$ cat config.mk
export PLATFORM = asap7
export DESIGN_NAME = tone_sequencer
export DESIGN_NICKNAME = d
export VERILOG_FILES = /design/src/rtl/simon_pkg.sv /design/src/rtl/tone_seq_buffer.sv /design/src/rtl/tone_sequencer.sv
export SDC_FILE = /design/constraint.sdc
export NUM_CORES = 1
export LEC_CHECK = 0
export ABC_AREA = 1
export BUFFER_PORTS_ARGS = -buffer_cell BUFx2_ASAP7_75t_R
export CORE_ASPECT_RATIO = 0.8
export CORE_MARGIN = 1.5
export CORE_UTILIZATION = 55
export CORNER = TC
export DETAILED_ROUTE_END_ITERATION = 7
export PLACE_DENSITY = 0.71
export SLEW_MARGIN = 20
export SYNTH_ARGS = -nofsm -noshare
export SYNTH_HDL_FRONTEND = slang
export SYNTH_HIERARCHICAL = 1
export SYNTH_MINIMUM_KEEP_SIZE = 0
export SYNTH_SLANG_ARGS = --single-unit
export TNS_END_PERCENT = 1
$ cat constraint.sdc
# times in ps, capacitances in fF
create_clock -name clk -period 1495 [get_ports clk]
set_input_delay 373.75 -clock clk [delete_from_list [all_inputs] [get_ports clk]]
set_output_delay 373.75 -clock clk [all_outputs]
set_load 0.5 [all_outputs]
$ cat src/rtl/simon_pkg.sv
// rtl/simon_pkg.sv - shared tone codes, sequencer state encoding and timer width
package simon_pkg;

  localparam int TONE_W  = 3;
  localparam int TIMER_W = 24;

  localparam logic [TONE_W-1:0] TONE_0 = 3'd0;
  localparam logic [TONE_W-1:0] TONE_1 = 3'd1;
  localparam logic [TONE_W-1:0] TONE_2 = 3'd2;
  localparam logic [TONE_W-1:0] TONE_3 = 3'd3;
  localparam logic [TONE_W-1:0] TONE_4 = 3'd4;
  localparam logic [TONE_W-1:0] TONE_5 = 3'd5;
  localparam logic [TONE_W-1:0] TONE_6 = 3'd6;
  localparam logic [TONE_W-1:0] TONE_7 = 3'd7;

  typedef enum logic [1:0] {
    ST_IDLE = 2'd0,
    ST_NOTE = 2'd1,
    ST_GAP  = 2'd2
  } state_t;

endpackage

$ cat src/rtl/tone_seq_buffer.sv
// rtl/tone_seq_buffer.sv - note storage, synchronous write and asynchronous read
module tone_seq_buffer
  import simon_pkg::*;
#(
  parameter int DEPTH = 32
) (
  input  logic                     clk,
  input  logic                     wr_en,
  input  logic [$clog2(DEPTH)-1:0] wr_idx,
  input  logic [TONE_W-1:0]        wr_tone,
  input  logic [$clog2(DEPTH)-1:0] rd_idx,
  output logic [TONE_W-1:0]        rd_tone
);

  // Storage is deliberately unreset; entries beyond count are never read.
  logic [TONE_W-1:0] mem_q [DEPTH];

  always_ff @(posedge clk) begin
    if (wr_en) mem_q[wr_idx] <= wr_tone;
  end

  assign rd_tone = mem_q[rd_idx];

endmodule

$ cat src/rtl/tone_sequencer.sv
// rtl/tone_sequencer.sv - stores a tone sequence and plays it as timed note/gap phases
// Optional TONE_SEQ_LOOP_EN adds a loop input that restarts playback after the final gap.
module tone_sequencer
  import simon_pkg::*;
#(
  parameter int NOTE_CYCLES = 12500000,
  parameter int GAP_CYCLES  = 2500000,
  parameter int DEPTH       = 32
) (
  input  logic                   clk,
  input  logic                   rst,
`ifdef TONE_SEQ_LOOP_EN
  input  logic                   loop,
`endif
  input  logic                   load_valid,
  input  logic [TONE_W-1:0]      load_tone,
  output logic                   load_ready,
  input  logic                   clear,
  input  logic                   play,
  output logic [TONE_W-1:0]      tone,
  output logic                   speaker_en,
  output logic                   busy,
  output logic                   done,
  output logic [$clog2(DEPTH):0] count
);

  localparam int IW = $clog2(DEPTH);
  localparam int CW = IW + 1;
  localparam logic [CW-1:0]      DEPTH_C   = CW'(DEPTH);
  localparam logic [TIMER_W-1:0] NOTE_LOAD = TIMER_W'(NOTE_CYCLES - 1);
  localparam logic [TIMER_W-1:0] GAP_LOAD  = TIMER_W'(GAP_CYCLES - 1);

  state_t              state_q, state_d;
  logic [IW-1:0]       index_q, index_d;
  logic [CW-1:0]       count_q, count_d;
  logic [TIMER_W-1:0]  timer_q, timer_d;
  logic [TONE_W-1:0]   tone_q, tone_d;
  logic                done_q, done_d;
  logic [IW-1:0]       rd_idx;
  logic [TONE_W-1:0]   rd_tone;
  logic                wr_en;
  logic                last_note;
  logic                loop_en;

`ifdef TONE_SEQ_LOOP_EN
  assign loop_en = loop;
`else
  assign loop_en = 1'b0;
`endif

  assign last_note = ({1'b0, index_q} + CW'(1)) >= count_q;

  // Address of the note about to start: next slot on continuation, slot 0 otherwise.
  always_comb begin
    rd_idx = '0;
    if (state_q == ST_GAP && !last_note) rd_idx = index_q + IW'(1);
  end

  tone_seq_buffer #(.DEPTH(DEPTH)) u_buffer (
    .clk     (clk),
    .wr_en   (wr_en),
    .wr_idx  (count_q[IW-1:0]),
    .wr_tone (load_tone),
    .rd_idx  (rd_idx),
    .rd_tone (rd_tone)
  );

  assign load_ready = !rst && (state_q == ST_IDLE) && (count_q < DEPTH_C) && !play && !clear;

  always_comb begin
    state_d = state_q;
    index_d = index_q;
    count_d = count_q;
    timer_d = timer_q;
    tone_d  = tone_q;
    done_d  = 1'b0;
    wr_en   = 1'b0;
    case (state_q)
      ST_IDLE: begin
        if (clear) begin
          count_d = '0;
        end else if (play) begin
          if (count_q == '0) begin
            done_d = 1'b1;
          end else begin
            state_d = ST_NOTE;
            index_d = '0;
            tone_d  = rd_tone;
            timer_d = NOTE_LOAD;
          end
        end else if (load_valid && load_ready) begin
          wr_en   = 1'b1;
          count_d = count_q + CW'(1);
        end
      end
      ST_NOTE: begin
        if (timer_q == '0) begin
          state_d = ST_GAP;
          timer_d = GAP_LOAD;
        end else begin
          timer_d = timer_q - TIMER_W'(1);
        end
      end
      ST_GAP: begin
        if (timer_q != '0) begin
          timer_d = timer_q - TIMER_W'(1);
        end else if (!last_note || loop_en) begin
          state_d = ST_NOTE;
          index_d = rd_idx;
          tone_d  = rd_tone;
          timer_d = NOTE_LOAD;
        end else begin
          state_d = ST_IDLE;
          done_d  = 1'b1;
        end
      end
      default: state_d = ST_IDLE;
    endcase
  end

  always_ff @(posedge clk or posedge rst) begin
    if (rst) begin
      state_q <= ST_IDLE;
      index_q <= '0;
      count_q <= '0;
      timer_q <= '0;
      tone_q  <= '0;
      done_q  <= 1'b0;
    end else begin
      state_q <= state_d;
      index_q <= index_d;
      count_q <= count_d;
      timer_q <= timer_d;
      tone_q  <= tone_d;
      done_q  <= done_d;
    end
  end

  assign tone       = tone_q;
  assign speaker_en = (state_q == ST_NOTE);
  assign busy       = (state_q != ST_IDLE);
  assign done       = done_q;
  assign count      = count_q;

endmodule

$ cat asap7_excerpts/config.mk
# Some lines of asap7/config.mk
# The design's config.mk overrides what is set with ?=.
export DONT_USE_CELLS          = *x1p*_ASAP7* *xp*_ASAP7*
export DONT_USE_CELLS          += SDF* ICG*
export IO_PLACER_H             ?= M4
export IO_PLACER_V             ?= M5
export PLACE_DENSITY ?= 0.60
export MIN_ROUTING_LAYER       ?= M2
export MIN_CLK_ROUTING_LAYER   ?= M4
export MAX_ROUTING_LAYER       ?= M7
$ cat asap7_excerpts/tech.lef
# Some lines of asap7/lef/asap7_tech_1x_201209.lef
LAYER M1
  TYPE ROUTING ;
  DIRECTION VERTICAL ;
  PITCH 0.036 ;
  WIDTH 0.018 ;
END M1
LAYER M2
  TYPE ROUTING ;
  DIRECTION HORIZONTAL ;
  WIDTH 0.018 ;
  PITCH 0.045 0.036 ;
END M2
LAYER M3
  TYPE ROUTING ;
  DIRECTION VERTICAL ;
  PITCH 0.036 ;
  WIDTH 0.018 ;
END M3
LAYER M4
  TYPE ROUTING ;
  DIRECTION HORIZONTAL ;
  PITCH 0.048 ;
  WIDTH 0.024 ;
END M4
LAYER M5
  TYPE ROUTING ;
  DIRECTION VERTICAL ;
  PITCH 0.048 ;
  WIDTH 0.024 ;
END M5
LAYER M6
  TYPE ROUTING ;
  DIRECTION HORIZONTAL ;
  PITCH 0.064 ;
  WIDTH 0.032 ;
END M6
LAYER M7
  TYPE ROUTING ;
  DIRECTION VERTICAL ;
  PITCH 0.064 ;
  WIDTH 0.032 ;
  TYPE ROUTING ;
  DIRECTION VERTICAL ;
END M7
# Some lines of asap7/lef/asap7sc7p5t_28_R_1x_220121a.lef
SITE asap7sc7p5t
  CLASS CORE ;
  SIZE 0.054 BY 0.270 ;
END asap7sc7p5t
$ cat asap7_excerpts/setRC.tcl
# Some lines of asap7/setRC.tcl
# Resistance in kohm and capacitance in fF, per um of wire. Final timing uses extracted values instead.
set_layer_rc -layer M2 -resistance 4.62311E-02 -capacitance 1.84542E-01
set_layer_rc -layer M3 -resistance 3.63251E-02 -capacitance 1.53955E-01
set_layer_rc -layer M4 -resistance 2.03083E-02 -capacitance 1.89434E-01
set_layer_rc -layer M5 -resistance 1.93005E-02 -capacitance 1.71593E-01
set_layer_rc -layer M6 -resistance 1.18619E-02 -capacitance 1.76146E-01
set_layer_rc -layer M7 -resistance 1.25311E-02 -capacitance 1.47030E-01
set_wire_rc -signal -resistance 3.23151E-02 -capacitance 1.73323E-01
set_wire_rc -clock -resistance 5.13971E-02 -capacitance 1.44549E-01
$ cat asap7_excerpts/cells.lib
/* An excerpt, not the whole library; the values are those that the flow read. Cells: for some kinds
   of gate, the type with the most total area after synthesis (run 1). It also covers part of the
   worst setup path after synthesis (run 1). Some of that path's arcs have their delay table, with
   only the index points near the path's slews and loads. The other tables are samples, cut to their
   first index points. Units and nominal conditions, the same in each file, are given once. Other
   cells, attributes and tables are omitted. */
/* asap7/lib/NLDM/asap7sc7p5t_INVBUF_RVT_TT_nldm_220122.lib.gz */
library (asap7sc7p5t_INVBUF_RVT_TT_nldm_211120) {
  delay_model : table_lookup;
  capacitive_load_unit (1,ff);
  leakage_power_unit : "1pW";
  time_unit : "1ps";
  voltage_unit : "1V";
  nom_temperature : 25;
  nom_voltage : 0.7;
  operating_conditions (PVT_0P7V_25C) {
    process : 1;
    temperature : 25;
    voltage : 0.7;
  }
  lu_table_template (delay_template_7x7_x1) {
    variable_1 : input_net_transition;
    variable_2 : total_output_net_capacitance;
  }
  cell (INVx1_ASAP7_75t_R) {
    area : 0.04374;
    pin (Y) {
      direction : output;
      function : "!A";
      max_capacitance : 46.08;
      timing () {
        related_pin : "A";
        timing_sense : negative_unate;
        timing_type : combinational;
        cell_rise (delay_template_7x7_x1) {
          index_1 ("5, 10");
          index_2 ("23.04, 46.08");
          values ( \
            "95.0852, 185.841", \
            "96.774, 187.526" \
          );
        }
      }
    }
    pin (A) {
      direction : input;
      capacitance : 0.619928;
    }
  }
}
/* asap7/lib/NLDM/asap7sc7p5t_SEQ_RVT_TT_nldm_220123.lib */
library (asap7sc7p5t_SEQ_RVT_TT_nldm_220123) {
  power_lut_template (passive_power_template_7x1) {
    variable_1 : input_transition_time;
  }
  cell (DFFHQNx1_ASAP7_75t_R) {
    area : 0.2916;
    leakage_power () {
      value : 229.737;
    }
    pin (QN) {
      direction : output;
      function : "IQN";
      max_capacitance : 46.08;
    }
    pin (CLK) {
      direction : input;
      capacitance : 0.474736;
      internal_power () {
        when : "(!D * !QN)";
        fall_power (passive_power_template_7x1) {
          index_1 ("5, 10");
          values ( \
            "0.573837, 0.570405" \
          );
        }
      }
    }
    pin (D) {
      direction : input;
      capacitance : 0.558822;
    }
    ff (IQN,IQNN) {
      clocked_on : "CLK";
      next_state : "!D";
    }
  }
}
/* asap7/lib/NLDM/asap7sc7p5t_SIMPLE_RVT_TT_nldm_211120.lib.gz */
library (asap7sc7p5t_SIMPLE_RVT_TT_nldm_211120) {
  lu_table_template (delay_template_7x7_x1) {
    variable_1 : input_net_transition;
    variable_2 : total_output_net_capacitance;
  }
  power_lut_template (power_template_7x7_x1) {
    variable_1 : input_transition_time;
    variable_2 : total_output_net_capacitance;
  }
  cell (AND5x1_ASAP7_75t_R) {
    area : 0.11664;
    pin (Y) {
      direction : output;
      function : "(A * B * C * D * E)";
      max_capacitance : 368.64;
      timing () {
        related_pin : "E";
        timing_sense : positive_unate;
        timing_type : combinational;
        cell_rise (delay_template_7x7_x1) {
          index_1 ("80, 160, 320");
          index_2 ("5.76, 11.52");
          values ( \
            "69.8445, 93.4479", \
            "75.2529, 99.0913", \
            "82.703, 106.835" \
          );
        }
      }
    }
    pin (A) {
      direction : input;
      capacitance : 0.515454;
    }
    pin (B) {
      direction : input;
      capacitance : 0.467662;
    }
    pin (C) {
      direction : input;
      capacitance : 0.466734;
    }
    pin (D) {
      direction : input;
      capacitance : 0.468173;
    }
    pin (E) {
      direction : input;
      capacitance : 0.505024;
    }
  }
  cell (NAND2x1_ASAP7_75t_R) {
    area : 0.08748;
    leakage_power () {
      value : 91.2355;
    }
    pin (Y) {
      direction : output;
      function : "(!A) + (!B)";
      max_capacitance : 46.08;
      internal_power () {
        related_pin : "B";
        rise_power (power_template_7x7_x1) {
          index_1 ("5, 10, 20");
          index_2 ("0.72, 1.44");
          values ( \
            "0.193895, 0.201608", \
            "0.186267, 0.19231", \
            "0.178721, 0.183319" \
          );
        }
      }
    }
    pin (A) {
      direction : input;
      capacitance : 0.990183;
    }
    pin (B) {
      direction : input;
      capacitance : 0.990331;
    }
  }
  cell (NOR2x1_ASAP7_75t_R) {
    area : 0.08748;
    leakage_power () {
      value : 82.0628;
    }
    pin (Y) {
      direction : output;
      function : "(!A * !B)";
      max_capacitance : 46.08;
    }
    pin (A) {
      direction : input;
      capacitance : 1.00136;
    }
    pin (B) {
      direction : input;
      capacitance : 1.01718;
    }
  }
}
# ---- Word-level counts from Yosys, hierarchy flattened
# Memory sizes are Yosys's and may differ from the RTL's.
# Index checks and enable logic that the tools add are counted.
dict set report totals {
  register_bits 41
  mem_bits_rw 96
  input_bits 8
  output_inout_bits 13
  word_cells 87
  memories 1
}
# name words word_bits read_ports rd_ports_with_merged_regs wr line
set mem_list {}
lappend mem_list {u_buffer.mem_q 32 3 1 0 1 tone_seq_buffer.sv:16} ;# logic [TONE_W-1:0] mem_q [DEPTH];
dict set report classes {
  add_sub_neg 4
  n_lt_le_gt_ge 2
  n_eq_ne 10
  muxes 42
  reduce_logical 22
}
# operator n
set op_table {}
lappend op_table {{24-bit 2-to-1 mux} 6}
lappend op_table {{24-bit one-hot mux with 3 select lines} 1}
lappend op_table {{5-bit 2-to-1 mux} 6}
lappend op_table {{24-bit zero test} 1}
lappend op_table {{24-bit nonzero test} 1}
lappend op_table {{24-bit by 1-bit subtractor with 24-bit output (second input constant)} 1}
lappend op_table {{6-bit 2-to-1 mux} 3}
lappend op_table {{3-bit 2-to-1 mux} 5}
lappend op_table {{1-bit 2-to-1 mux} 12}
lappend op_table {{2-bit != test (second input constant)} 6}
lappend op_table {{2-bit 2-to-1 mux} 5}
lappend op_table {{5-bit one-hot mux with 2 select lines} 1}
lappend op_table {{5-bit AND reduction} 2}
lappend op_table {{5-bit by 1-bit adder with 6-bit output (second input constant)} 1}
lappend op_table {{6-bit by 1-bit adder with 6-bit output (second input constant)} 1}
lappend op_table {{6-bit greater-or-equal comparator} 1}
lappend op_table {{1-bit logical AND} 6}
lappend op_table {{6-bit zero test} 1}
lappend op_table {{6-bit < comparator (second input constant)} 1}
lappend op_table {{2-bit one-hot mux with 3 select lines} 1}
lappend op_table {{3-bit one-hot mux with 2 select lines} 1}
lappend op_table {{6-bit AND reduction} 1}
lappend op_table {{2-bit nonzero test} 3}
lappend op_table {{5-bit by 1-bit adder with 5-bit output (second input constant)} 1}
lappend op_table {{9 further kinds} 12}

# ---- Longest topological paths before layout
# Gate-level depths: netlist (run 1).
dict set report logic_depth {
  ltp_word 12
  ltp_mapped 24
  mapped_depth_nobuf 21
}

# ---- Modules after synthesis
# The synthesis (run 1) kept the hierarchy.
# module n_inst cells_per_inst area_per_inst_um2
set by_module_without_submodules {}
lappend by_module_without_submodules {tone_seq_buffer 1 659 78.601}
lappend by_module_without_submodules {tone_sequencer 1 330 42.880}

# ---- Least setup slack after synthesis (run 1)
# No wires, ideal clock.
dict set report synth_timing {
  path_type {input to output}
  from {in rst}
  to {out load_ready}
  t_arrival_ps 560.4
  setup_slack_ps 560.8
  path_stages 2
  cell_sequence {INVx1 > AND5x1}
}
dict set report synth_between {
  elab_chain_len 5
}
# element line
set synth_lines {}
lappend synth_lines {{start: declaration} tone_sequencer.sv:11} ;# input logic rst,
lappend synth_lines {{1-bit zero test (no line)} n/a}
lappend synth_lines {{1-bit logical AND (4 in series)} tone_sequencer.sv:68} ;# assign load_ready = !rst && (state_q == ST_IDLE) && (count_q < DEPTH_C) && !play && !clear;
lappend synth_lines {{end: declaration} tone_sequencer.sv:17} ;# output logic load_ready,
# Every way passes these cells.

# ---- Worst setup path after layout (run 1)
# Ends and elaborated chain as after synthesis.

# ---- Cells and area after synthesis (run 1), for the excerpt's cell types
# cell_type n total_area_um2
set synth_cells_by_type {}
lappend synth_cells_by_type {DFFHQNx1 96 27.994}
lappend synth_cells_by_type {NAND2x1 140 12.247}
lappend synth_cells_by_type {NOR2x1 122 10.673}
lappend synth_cells_by_type {INVx1 157 6.867}
lappend synth_cells_by_type {AND5x1 1 0.117}
lappend synth_cells_by_type {{other types (32)} 473 63.583}
lappend synth_cells_by_type {{all cells} 989 121.481}

# ---- Slew, load and delay along the worst setup path after synthesis (run 1)
# No wires, ideal clock.
dict set report synth_launch {
  path_type {input to output}
  port_arrival_ps 373.8
}
# cell_type arc edges input_transition_ps load_fF cell_delay_ps t_out_ps
set synth_path_arcs {}
lappend synth_path_arcs {INVx1 A->Y fall->rise 0.0 30.84 124.1 497.9}
lappend synth_path_arcs {AND5x1 E->Y rise->rise 270.3 1.49 62.6 560.4}
dict set report synth_capture {
  t_arrival_ps 560.4
  required_time_ps 1121.2
  setup_slack_ps 560.8
}

==> results of run 1 <==
[final cells by class]
type                            instances  area, um2  area share
Inverter                              167       7.63      0.0585
Clock inverter                          6      0.569     0.00436
Multi-Input combinational cell        646       65.5       0.503
Tie cell                               41       1.79      0.0138
Timing Repair Buffer                   26       1.98      0.0152
Tap cell                               96       2.80      0.0215
Sequential cell                       137       43.5       0.334
Clock buffer                           26       6.52      0.0500
[worst max-delay path, delay by kind of cell]
family | cells | cell delay [ps]
buf+inv | 4 | 106
simple gates | 1 | 57
[stage by stage]
| stage | utilization | cell area, um2 | hold slack [ps] | cells |
|---|---|---|---|---|
| 3_5_place_dp | 0.574 | 123 | 58.4 | 1113 |
| 6_report | 0.607 | 130 | 57.4 | 1145 |
| 3_3_place_gp | 0.574 | 123 | 58.1 | 1113 |
| 4_1_cts | 0.607 | 130 | 58.0 | 1145 |
| 2_1_floorplan | - | 123 | 56.2 | 1029 |
| 5_1_grt | 0.607 | 130 | 58.9 | 1145 |
[cells in the mapped netlist, types with 12 or more instances]
| cell type | number |
|---|---|
| OAI21x1_ASAP7_75t_R | 68 |
| NOR2x1_ASAP7_75t_R | 122 |
| INVx1_ASAP7_75t_R | 157 |
| AND2x2_ASAP7_75t_R | 13 |
| AOI21x1_ASAP7_75t_R | 88 |
| NAND2x1_ASAP7_75t_R | 140 |
| AO21x1_ASAP7_75t_R | 113 |
| DFFASRHQNx1_ASAP7_75t_R | 41 |
| NAND2x2_ASAP7_75t_R | 28 |
| BUFx2_ASAP7_75t_R | 12 |
| DFFHQNx1_ASAP7_75t_R | 96 |
[flip-flops by register name, summed over array words and instances, names as in the netlist]
signal and count:
u_buffer/mem_q 96, timer_q 24, count 6, index_q 5, tone 3, state_q 2
done 1
[how the worst max path moves through the flow]
stage / from / slack [ps] / endpoint / cells past startpoint
finish: rst / 583 / load_ready / 5
global route: rst / 572 / load_ready / 5
CTS: rst / 579 / load_ready / 5
detailed placement: rst / 579 / load_ready / 5
global placement: rst / 580 / load_ready / 5
floorplan: rst / 561 / load_ready / 2
[logic make-up (layout without fill, tap and decap cells)]
kind of cell | count (synthesis) | in the layout | synth area share
and+or+nand+nor | 360 | 360 | 0.288
AOI/OAI and AO/OA | 275 | 275 | 0.236
buffers and inverters | 205 | 225 | 0.102
DFF | 137 | 137 | 0.358
xor gates and xnor gates | 11 | 11 | 0.0148
other | 1 | 41 | 0.000360
[routing by layer]
layer / part of all wire / GRT usage
M7: 0 / 0
M6: 0 / 0
M5: 0.0086 / 0.0135
M3: 0.45 / 0.151
M2: 0.46 / 0.210
M4: 0.081 / 0.0234
[power by group through the flow]
stage | Clock [mW] | Combinational, mW | Sequential [mW]
final | 0.143 | 0.00572 | 0.100
after global routing | 0.147 | 0.00608 | 0.100
after CTS | 0.144 | 0.00572 | 0.100
after detailed placement | 0 | 0.00573 | 0.103
after global placement | 0 | 0.00570 | 0.103
after floorplan | 0 | 0.00473 | 0.103
==> metrics.md, run 1 <==
| Metric | Value |
|---|---|
| Status | completed |
| Number of cells on the worst reg-to-reg path | 18 |
| Number of standard-cell rows in the floorplan | 48 |
| Commonest non-fill, non-tap cell in the layout | INVx1_ASAP7_75t_R |
| Switching power summed over all nets | 0.0522 mW |
| Most common flop cell mapped by yosys | DFFHQNx1_ASAP7_75t_R |
| Reg2reg start | index_q[0] |
| Largest stage delay on the critical path | 61 ps |
| Critical register-to-register path endpoint | tone[1] |
| Overall die area | 320 um2 |
| Element type at the critical path start | input port |
| Worst skew pair latency | 84 ps |
| Via count of the first global-routing pass | 6961 |
| Number of hold violations in the final report | 0 |
| TNS Setup | 0 ps |
| Cell area after technology mapping | 121 um2 |
| H-tree lvl count | 4 |
| Period utilisation layout | 0.610 |
| Kind of end point of the critical path | output pin |
| Worst Path Required | 1121 ps |
| Syn Area/Cell | 0.123 um2 |
| Maximum vdd ir drop | 1.30 mV |
| Floorplan die height | 16.3 um |
| Top cell type's share of synthesized area | 0.230 |
| Slack of the worst reg-to-reg path | 827 ps |
| Share of post-route cells with drive strength above 1 | 0.132 |
| Total wire length | 2090 um |
| Global Route Usage Sum | 0.0817 |
| Critical path type | in -> out |
| Power density over the cells | 1910 nW/um2 |
| Number of synthesis warnings | 33 |
| Count of pins over their slew limit | 0 |
| Count of different cell masters after synthesis | 37 |
| M2 layer wirelength in the final routing | 952 um |
| Comb power frac | 0.023 |
| CTS tree | built |
| Root Buffer | BUFx4_ASAP7_75t_R |
| Post-Place Worst Slack | 579 ps |
| Dominant cell type by count on the critical path | BUFx2_ASAP7_75t_R |
| Via-to-Cell Ratio | 6.80 |
| DRC viols | 0 |
| Reg power frac | 0.402 |
| M3 WL post-DR | 949 um |
| Library cell occupying the most area in the post-synthesis netlist | DFFHQNx1_ASAP7_75t_R |
| Clock network fraction of design power | 0.575 |
| Post-CTS sizing | 0 |
| Cell Int Power | 0.196 mW |
| Number of hold buffers added after cts | 0 |
| Beginning of the worst hold path | timer_q[4] |
| Final Skew | 6.05 ps |
| Sum of internal, switching and leakage power | 0.249 mW |
| Async S/R FF share, synth | 0.299 |
| Critical Path AT | 538 ps |
| Fin worst setup slack | 583 ps |
| Routed wirelength normalized by instance count | 1.83 um |
| Total clock sinks | 137 |
| Number of nets in the finished design | 1044 |
| Hold worst-path end | timer_q[4] |
| Synthesized instance count | 989 |
| Clock slew seen by the registers of the worst setup and hold paths | 16 ps |
| Hold Path Stages | 1 |
| Cell chain of the critical path | BUFx2 -> INVx1 -> BUFx3 -> AND5x1 -> BUFx2 |
| Starting Density | 0.565 |
| TritonCTS Buffers | 17 |
| Number of DRC violations after detailed-routing iteration 0 | 179 |
| Remaining global-route overflow | 0 |
| Synthesis-stage register bit count | 137 |
| Max stage delay cell, worst path | BUFx3_ASAP7_75t_R |
| Total leakage power | 122 nW |
| Switching Share | 0.210 |
| First-pass detailed-route iteration total | 4 |
| Boundary pin count | 21 |
| Largest driver fanout on the critical path | 42 |
| Maximum buffer depth of the clock tree | 2 |
| DP Wirelength | 1420 um |
| Number of filler instances in the final layout | 1176 |
| Pin count of the biggest net entering global routing | 46 |
| Final setup violation count | 0 |
| Layout area overhead | 7.27% |
| Unrepaired setup endpoints after global routing | false |
| Max-Slew Margin vs Limit | 0.397 |
| Post-route minimum period | 912 ps |
| Length of routed M4 wiring | 170 um |
| Worst-Margin Slew | 193 ps |
| Count of input and output buffers | 20 |
| Max Freq | 1.10 GHz |
| Weighted congestion at the end of routability-driven global placement | 0.552 |
| Sequential share of the synthesized area | 0.358 |
| Global-route wire length before repair | 3390 um |
| Core Box Area | 215 um2 |
| Die width | 19.6 um |
| Post-CTS setup buffers | 0 |
| Class of the tightest hold or removal check | reg -> reg |
| Total number of vias | 7790 |
| ANT nets after route | 0 |
| Most used cells in the layout excluding fill and tap cells | 156 x INVx1_ASAP7_75t_R, 140 x NAND2x1_ASAP7_75t_R, 122 x NOR2x1_ASAP7_75t_R |
| Top cells by area, synth | DFFHQNx1_ASAP7_75t_R 23%, DFFASRHQNx1_ASAP7_75t_R 13%, NAND2x1_ASAP7_75t_R 10% |
| ANT cells | 0 |
| Maxcap violations | 0 |
Note: power is estimated with default switching activity, not from simulation.
==> run 2, diff against run 1 <==
PLACE_DENSITY = 0.74   (was 0.71)
clock period = 820 ps   (was 1495 ps; I/O delays follow)
==> metrics.md, run 2 (synthesized netlist as in run 1, its figures left out) <==
| Metric | Value |
|---|---|
| Maximum vdd ir drop | 2.48 mV (was 1.30 mV) |
| ANT cells | 0 (unchanged) |
| Hold Path Stages | 1 (unchanged) |
| Post-route minimum period | 634 ps |
| Post-CTS sizing | 0 (unchanged) |
| Power density over the cells | 3460 nW/um2 (was 1910 nW/um2) |
| ANT nets after route | 0 (unchanged) |
| Global-route wire length before repair | 3560 um (was 3390 um) |
| Flip-flop count of the largest register, all copies and words added | 96 (unchanged) |
| Total number of vias | 7972 (was 7790) |
| Clock slew seen by the registers of the worst setup and hold paths | 16 ps (about the same) |
| Most used cells in the layout excluding fill and tap cells | 156 x INVx1_ASAP7_75t_R, 140 x NAND2x1_ASAP7_75t_R, 122 x NOR2x1_ASAP7_75t_R (unchanged) |
| Weighted congestion at the end of routability-driven global placement | 0.555 (was 0.552) |
| Share of post-route cells with drive strength above 1 | 0.132 (unchanged) |
| Number of cells on the worst reg-to-reg path | 18 (unchanged) |
| Number of hold buffers added after cts | 0 (unchanged) |
| Maxcap violations | 0 (unchanged) |
| Reg2reg start | index_q[0] (unchanged) |
| Worst-Margin Slew | 200 ps (was 193 ps) |
| Status | completed (unchanged) |
| DRC viols | 0 (unchanged) |
| CTS tree | built (unchanged) |
| Number of DRC violations after detailed-routing iteration 0 | 123 (was 179) |
| Hold worst-path end | timer_q[4] (unchanged) |
| Number of hold violations in the final report | 0 (unchanged) |
| Overall die area | 320 um2 (unchanged) |
| Length of routed M4 wiring | 224 um (was 170 um) |
| Pin count of the biggest net entering global routing | 46 (unchanged) |
| Starting Density | 0.565 (unchanged) |
| Total leakage power | 121 nW (was 122 nW) |
| Worst setup path startpoint | index_q[0] (was rst) |
| Beginning of the worst hold path | timer_q[4] (unchanged) |
| Slack of the worst reg-to-reg path | 186 ps (was 827 ps) |
| Worst skew pair latency | 85 ps (was 84 ps) |
| TNS Setup | 0 ps (unchanged) |
| Number of filler instances in the final layout | 1144 (was 1176) |
| Max-Slew Margin vs Limit | 0.375 (was 0.397) |
| Core Box Area | 215 um2 (unchanged) |
| Final Skew | 6.13 ps (was 6.05 ps) |
| Max Freq | 1.58 GHz |
| Die width | 19.6 um (unchanged) |
| Number of nets in the finished design | 1044 (unchanged) |
| Class of the tightest hold or removal check | reg -> reg (unchanged) |
| Total wire length | 2210 um (was 2090 um) |
| Final instance area | 130 um2 (about the same) |
| H-tree lvl count | 4 (unchanged) |
| Root Buffer | BUFx4_ASAP7_75t_R (unchanged) |
| Count of input and output buffers | 20 (unchanged) |
| DP Wirelength | 1550 um (was 1420 um) |
| Via count of the first global-routing pass | 7026 (was 6961) |
| Boundary pin count | 21 (unchanged) |
| Placement-stage cell area | 123 um2 (unchanged) |
| M2 layer wirelength in the final routing | 962 um (was 952 um) |
| Maximum buffer depth of the clock tree | 2 (unchanged) |
| Via-to-Cell Ratio | 6.96 (was 6.80) |
| Largest driver fanout on the critical path | 13 (was 42) |
| Global Route Usage Sum | 0.0861 (was 0.0817) |
| Final setup violation count | 0 (unchanged) |
| Remaining global-route overflow | 0 (unchanged) |
| Count of pins over their slew limit | 0 (unchanged) |
| Critical path type | reg -> reg (was in -> out) |
| Unrepaired setup endpoints after global routing | false (unchanged) |
| Commonest non-fill, non-tap cell in the layout | INVx1_ASAP7_75t_R (unchanged) |
| Post-CTS setup buffers | 0 (unchanged) |
| M3 WL post-DR | 1010 um (was 949 um) |
| Sum of internal, switching and leakage power | 0.450 mW (was 0.249 mW) |
| First-pass detailed-route iteration total | 4 (unchanged) |
| Element type at the critical path start | flop (was input port) |
| Kind of end point of the critical path | flop (was output pin) |
| Largest register by flop count | u_buffer/mem_q (unchanged) |
| Total clock sinks | 137 (unchanged) |
| Critical register-to-register path endpoint | tone[1] (unchanged) |
| Period utilisation layout | 0.773 |
| Number of standard-cell rows in the floorplan | 48 (unchanged) |
| Critical Path AT | 695 ps (was 538 ps) |
| Routed wirelength normalized by instance count | 1.93 um (was 1.83 um) |
| TritonCTS Buffers | 17 (unchanged) |
| Floorplan die height | 16.3 um (unchanged) |
| Layout area overhead | 7.16% (was 7.27%) |
| Worst Path Required | 881 ps (was 1121 ps) |
-- run 2: cell types whose count changed in the layout (fill, tap and decap cells not counted) --
cell,before,now
INVx5_ASAP7_75t_R,3,2
BUFx10_ASAP7_75t_R,18,19
INVx3_ASAP7_75t_R,2,0
INVx6_ASAP7_75t_R,1,3
BUFx4f_ASAP7_75t_R,1,2
BUFx24_ASAP7_75t_R,6,5
-- run 2: layout make-up --
cell class                 instances  area [um2]  area share
clock buffer                      27        6.40      0.0492
clock inverter                     5       0.554     0.00426
inverter                         167        7.63      0.0586
multi-input combinational        646        65.5       0.503
sequential                       137        43.5       0.334
tap                               96        2.80      0.0215
tie                               41        1.79      0.0138
timing repair buffer              26        1.98      0.0152
-- run 2: worst max-delay path by stage --
stage / endpoint / depth (start not counted)
after floorplan: load_ready / 2
after global placement: tone[1] / 15
after detailed placement: tone[1] / 18
after CTS: tone[1] / 18
after global routing: tone[1] / 18
final: tone[1] / 18
-- run 2: metrics by stage --
stage | worst slack [ps] | hold slack [ps] | instances | util
after detailed placement | 187 | 60.0 | 1113 | 0.574
after global placement | 198 | 58.3 | 1113 | 0.574
after CTS | 188 | 59.6 | 1145 | 0.606
after floorplan | 223 | 56.2 | 1029 | -
after global routing | 157 | 60.4 | 1145 | 0.606
final | 186 | 59.0 | 1145 | 0.606
-- run 2: worst max-delay path: stages (launching register included) --
cell and delay [ps]:
DFFASRHQNx1_ASAP7_75t_R 83, NOR2x2_ASAP7_75t_R 35, NAND2x1_ASAP7_75t_R 30, NOR2x2_ASAP7_75t_R 23, NOR2x1_ASAP7_75t_R 22, AOI21x1_ASAP7_75t_R 14, NAND2x1_ASAP7_75t_R 16, NAND2x1_ASAP7_75t_R 11
OAI21x1_ASAP7_75t_R 26, NOR2x2_ASAP7_75t_R 28, NAND2x1_ASAP7_75t_R 23, INVx1_ASAP7_75t_R 69, INVx1_ASAP7_75t_R 119, OAI21x1_ASAP7_75t_R 32, AOI21x1_ASAP7_75t_R 21, OAI21x1_ASAP7_75t_R 17
NAND2x2_ASAP7_75t_R 13, INVx1_ASAP7_75t_R 11, OAI21x1_ASAP7_75t_R 12
-- run 2: power by group --
part | internal, mW | switching (mW) | total, mW
clock | 0.170 | 0.0877 | 0.257
sequential | 0.182 | 0.000460 | 0.182
combinational | 0.00191 | 0.00837 | 0.0104
-- run 2: layer usage --
metal / global-route usage / share of wire / up-vias
M1: - / - / 3162
M2: 0.226 / 0.43 / 4388
M3: 0.158 / 0.45 / 400
M4: 0.0244 / 0.10 / 22
M5: 0.0115 / 0.0090 / 0
M6: 0 / 0 / 0
M7: 0 / 0 / -
==> run 3, diff against run 2 <==
ABC_AREA = 0   (was 1)
PLACE_DENSITY = 0.71   (was 0.74)
clock period = 595 ps   (was 820 ps; I/O delays follow)
==> metrics.md, run 3 <==
| Metric | Value |
|---|---|
| Sum of internal, switching and leakage power | 0.794 mW (was 0.450 mW) |
| Final Skew | 5.56 ps (was 6.13 ps) |
| Worst Path Required | 671 ps (was 881 ps) |
| Maxcap violations | 0 (unchanged) |
| Synthesis-stage register bit count | 137 (unchanged) |
| Number of nets in the finished design | 907 (was 1044) |
| Worst-Margin Slew | 169 ps (was 200 ps) |
| Die width | 18.7 um (was 19.6 um) |
| Largest register by flop count | u_buffer/mem_q (unchanged) |
| Routed wirelength normalized by instance count | 2.21 um (was 1.93 um) |
| Critical path type | reg -> reg (unchanged) |
| Boundary pin count | 21 (unchanged) |
| Total buffers and inverters traversed by the critical path | 1 (was 3) |
| Total leakage power | 110 nW (was 121 nW) |
| Top cell type's share of synthesized area | 0.258 (was 0.230) |
| ANT cells | 0 (unchanged) |
| Global Route Usage Sum | 0.0925 (was 0.0861) |
| Remaining global-route overflow | 0 (unchanged) |
| Arithmetic-cell share of the synthesized area counting full adders, half adders and majority gates | 0.00121 (was 0) |
| Slack of the worst reg-to-reg path | 51 ps (was 186 ps) |
| Overall die area | 291 um2 (was 320 um2) |
| Final setup violation count | 0 (unchanged) |
| Footprint of the multi-input gates | 56.3 um2 (was 65.5 um2) |
| Most used standard cell by instance count after synthesis | NAND2x1_ASAP7_75t_R (was INVx1_ASAP7_75t_R) |
| Number of synthesis warnings | 33 (unchanged) |
| Cell area after technology mapping | 109 um2 (was 121 um2) |
| DRC viols | 0 (unchanged) |
| Number of hold buffers added after cts | 0 (unchanged) |
| FF+latch area | 43.5 um2 (unchanged) |
| Cell chain of the critical path | OR3x1 -> XNOR2x2 -> AOI22x1 -> AO22x1 -> AND3x1 -> AND2x2 -> BUFx6f -> NAND2x1 -> OA211x2 -> OR3x1 -> AO33x2 -> AO221x1 -> AO21x1 (was NOR2x2 -> NAND2x1 -> NOR2x2 -> NOR2x1 -> AOI21x1 -> NAND2x1 -> NAND2x1 -> OAI21x1 -> NOR2x2 -> NAND2x1 -> INVx1 -> INVx1 -> OAI21x1 -> AOI21x1 -> OAI21x1 -> NAND2x2 -> INVx1 -> OAI21x1) |
| Top Family by Delay on Critical Path | compound AO/OA/AOI/OAI gates (was simple AND/OR/NAND/NOR gates) |
| Via count of the first global-routing pass | 6955 (was 7026) |
| Pin count of the biggest net entering global routing | 49 (was 46) |
| Core Box Area | 194 um2 (was 215 um2) |
| Worst skew pair latency | 85 ps (about the same) |
| Final instance area | 117 um2 (was 130 um2) |
| Flip-flop count of the largest register, all copies and words added | 96 (unchanged) |
| Post-CTS sizing | 0 (unchanged) |
| Count of input and output buffers | 20 (unchanged) |
| TNS Setup | 0 ps (unchanged) |
| Largest driver fanout on the critical path | 26 (was 13) |
| H-tree lvl count | 4 (unchanged) |
| Count of different cell masters after synthesis | 44 (was 37) |
| Class of the tightest hold or removal check | reg -> reg (unchanged) |
| Syn Area/Cell | 0.127 um2 (was 0.123 um2) |
| Post-Place Cells | 972 (was 1113) |
| Area fraction in compound gates after synthesis | 0.242 (was 0.236) |
| Library cell occupying the most area in the post-synthesis netlist | DFFHQNx1_ASAP7_75t_R (unchanged) |
| Largest family of logic cells by synthesized area | simple AND/OR/NAND/NOR gates (unchanged) |
| Unrepaired setup endpoints after global routing | false (unchanged) |
| Most used cells in the layout excluding fill and tap cells | 126 x NAND2x1_ASAP7_75t_R, 96 x INVx1_ASAP7_75t_R, 96 x DFFHQNx1_ASAP7_75t_R (was 156 x INVx1_ASAP7_75t_R, 140 x NAND2x1_ASAP7_75t_R, 122 x NOR2x1_ASAP7_75t_R) |
| Via-to-Cell Ratio | 7.84 (was 6.96) |
| Period utilisation layout | 0.915 (was 0.773) |
| Kind of end point of the critical path | flop (unchanged) |
| CTS tree | built (unchanged) |
| Count of pins over their slew limit | 0 (unchanged) |
| Weighted congestion at the end of routability-driven global placement | 0.616 (was 0.555) |
| Root Buffer | BUFx4_ASAP7_75t_R (unchanged) |
| Critical Path AT | 620 ps (was 695 ps) |
| Clock slew seen by the registers of the worst setup and hold paths | 17 ps (was 16 ps) |
| Max-Slew Margin vs Limit | 0.471 (was 0.375) |
| Post-CTS setup buffers | 0 (unchanged) |
| Largest stage delay on the critical path | 87 ps (was 119 ps) |
| Post-route worst hold slack | 59.9 ps (was 59.0 ps) |
| Most common flop cell mapped by yosys | DFFHQNx1_ASAP7_75t_R (unchanged) |
| Async S/R FF share, synth | 0.299 (unchanged) |
| Share of post-route cells with drive strength above 1 | 0.286 (was 0.132) |
| Number of filler instances in the final layout | 1013 (was 1144) |
| Simple-gate area share of the yosys netlist | 0.265 (was 0.288) |
| Layout area overhead | 7.31% (was 7.16%) |
| Total number of vias | 7860 (was 7972) |
| Number of DRC violations after detailed-routing iteration 0 | 244 (was 123) |
| Placement-stage cell area | 111 um2 (was 123 um2) |
| Global-route wire length before repair | 3520 um (was 3560 um) |
| Total wire length | 2220 um (was 2210 um) |
| Max stage delay cell, worst path | DFFASRHQNx1_ASAP7_75t_R (was INVx1_ASAP7_75t_R) |
| ANT nets after route | 0 (unchanged) |
| Sequential share of the synthesized area | 0.401 (was 0.358) |
| Post-route non-filler standard cell count | 1003 (was 1145) |
| DP Wirelength | 1590 um (was 1550 um) |
| First-pass detailed-route iteration total | 4 (unchanged) |
| Xor and xnor fraction of the mapped netlist area | 0.0103 (was 0.0148) |
| Maximum buffer depth of the clock tree | 2 (unchanged) |
| Max Freq | 1.84 GHz (was 1.58 GHz) |
| Starting Density | 0.559 (was 0.565) |
| Maximum vdd ir drop | 3.49 mV (was 2.48 mV) |
| TritonCTS Buffers | 17 (unchanged) |
| Dominant cell type by count on the critical path | OR3x1_ASAP7_75t_R |
| Commonest non-fill, non-tap cell in the layout | NAND2x1_ASAP7_75t_R (was INVx1_ASAP7_75t_R) |
| Floorplan die height | 15.6 um (was 16.3 um) |
| Top cells by area, synth | DFFHQNx1_ASAP7_75t_R 26%, DFFASRHQNx1_ASAP7_75t_R 14%, NAND2x1_ASAP7_75t_R 10% (was DFFHQNx1_ASAP7_75t_R 23%, DFFASRHQNx1_ASAP7_75t_R 13%, NAND2x1_ASAP7_75t_R 10%) |
| Number of hold violations in the final report | 0 (unchanged) |
| Status | completed (unchanged) |
| Synthesized instance count | 858 (was 989) |
| Total clock sinks | 137 (unchanged) |
| Number of standard-cell rows in the floorplan | 46 (was 48) |
| Post-route minimum period | 544 ps (was 634 ps) |
| Power density over the cells | 6810 nW/um2 (was 3460 nW/um2) |
| Element type at the critical path start | flop (unchanged) |
| Most common library cells after synthesis | 126 x NAND2x1_ASAP7_75t_R, 96 x DFFHQNx1_ASAP7_75t_R, 96 x INVx1_ASAP7_75t_R (was 157 x INVx1_ASAP7_75t_R, 140 x NAND2x1_ASAP7_75t_R, 122 x NOR2x1_ASAP7_75t_R) |
run 3: changes by cell type in the layout (fill, tap and decap cells not counted), sizes merged, moves of 27 or more:
cell,change
AND3,+28
NAND2,-40
NOR2,-91
OA21,+72
OA211,+49
OR3,+27
AO21,-27
INV,-65
AOI21,-83
OAI21,-60
run 3: area by class of cell:
cell class,instances,share of cell area
multi-input combinational,573,0.483
sequential,137,0.373
inverter,97,0.0365
clock buffer,20,0.0354
tap,92,0.0230
timing repair buffer,32,0.0225
tie,41,0.0154
clock inverter,11,0.0106
run 3: final timing paths:
path,startpoint,to,depth (start not counted)
worst max-delay path,index_q[1],tone[0],13
worst min-delay path,timer_q[23],timer_q[23],1
worst max register to register,index_q[1],tone[0],13
worst min register to register,timer_q[23],timer_q[23],1
max in group asynchronous,rst,index_q[0],3
min in group asynchronous,rst,timer_q[4],3
run 3: stage by stage:
stage / worst slack, ps / util
final: 50.7 / 0.599
after global routing: 42.3 / 0.599
after CTS: 60.0 / 0.599
after detailed placement: 67.0 / 0.572
after global placement: 76.5 / 0.572
after floorplan: 37.4 / -
run 3: power by group:
part           internal, mW  switching (mW)  total [mW]
clock                 0.154           0.119       0.274
sequential            0.292          0.0297       0.322
combinational        0.0947           0.104       0.199
total                 0.541           0.254       0.794
run 3: layer usage:
metal | GRT usage | up-vias | wire (um)
M3 | 0.168 | 512 | 1020
M7 | 0 | - | 0
M2 | 0.243 | 4365 | 934
M4 | 0.0245 | 25 | 245
M1 | - | 2958 | -
M6 | 0 | 0 | 0
M5 | 0.0171 | 0 | 22
run 3: kinds of logic after synthesis:
| group | count (synthesis) |
|---|---|
| AOI/OAI and AO/OA | 250 |
| DFF | 137 |
| and+or+nand+nor | 315 |
| buffers and inverters | 147 |
| other | 1 |
| xor gates and xnor gates | 7 |
| adders and majority gates | 1 |
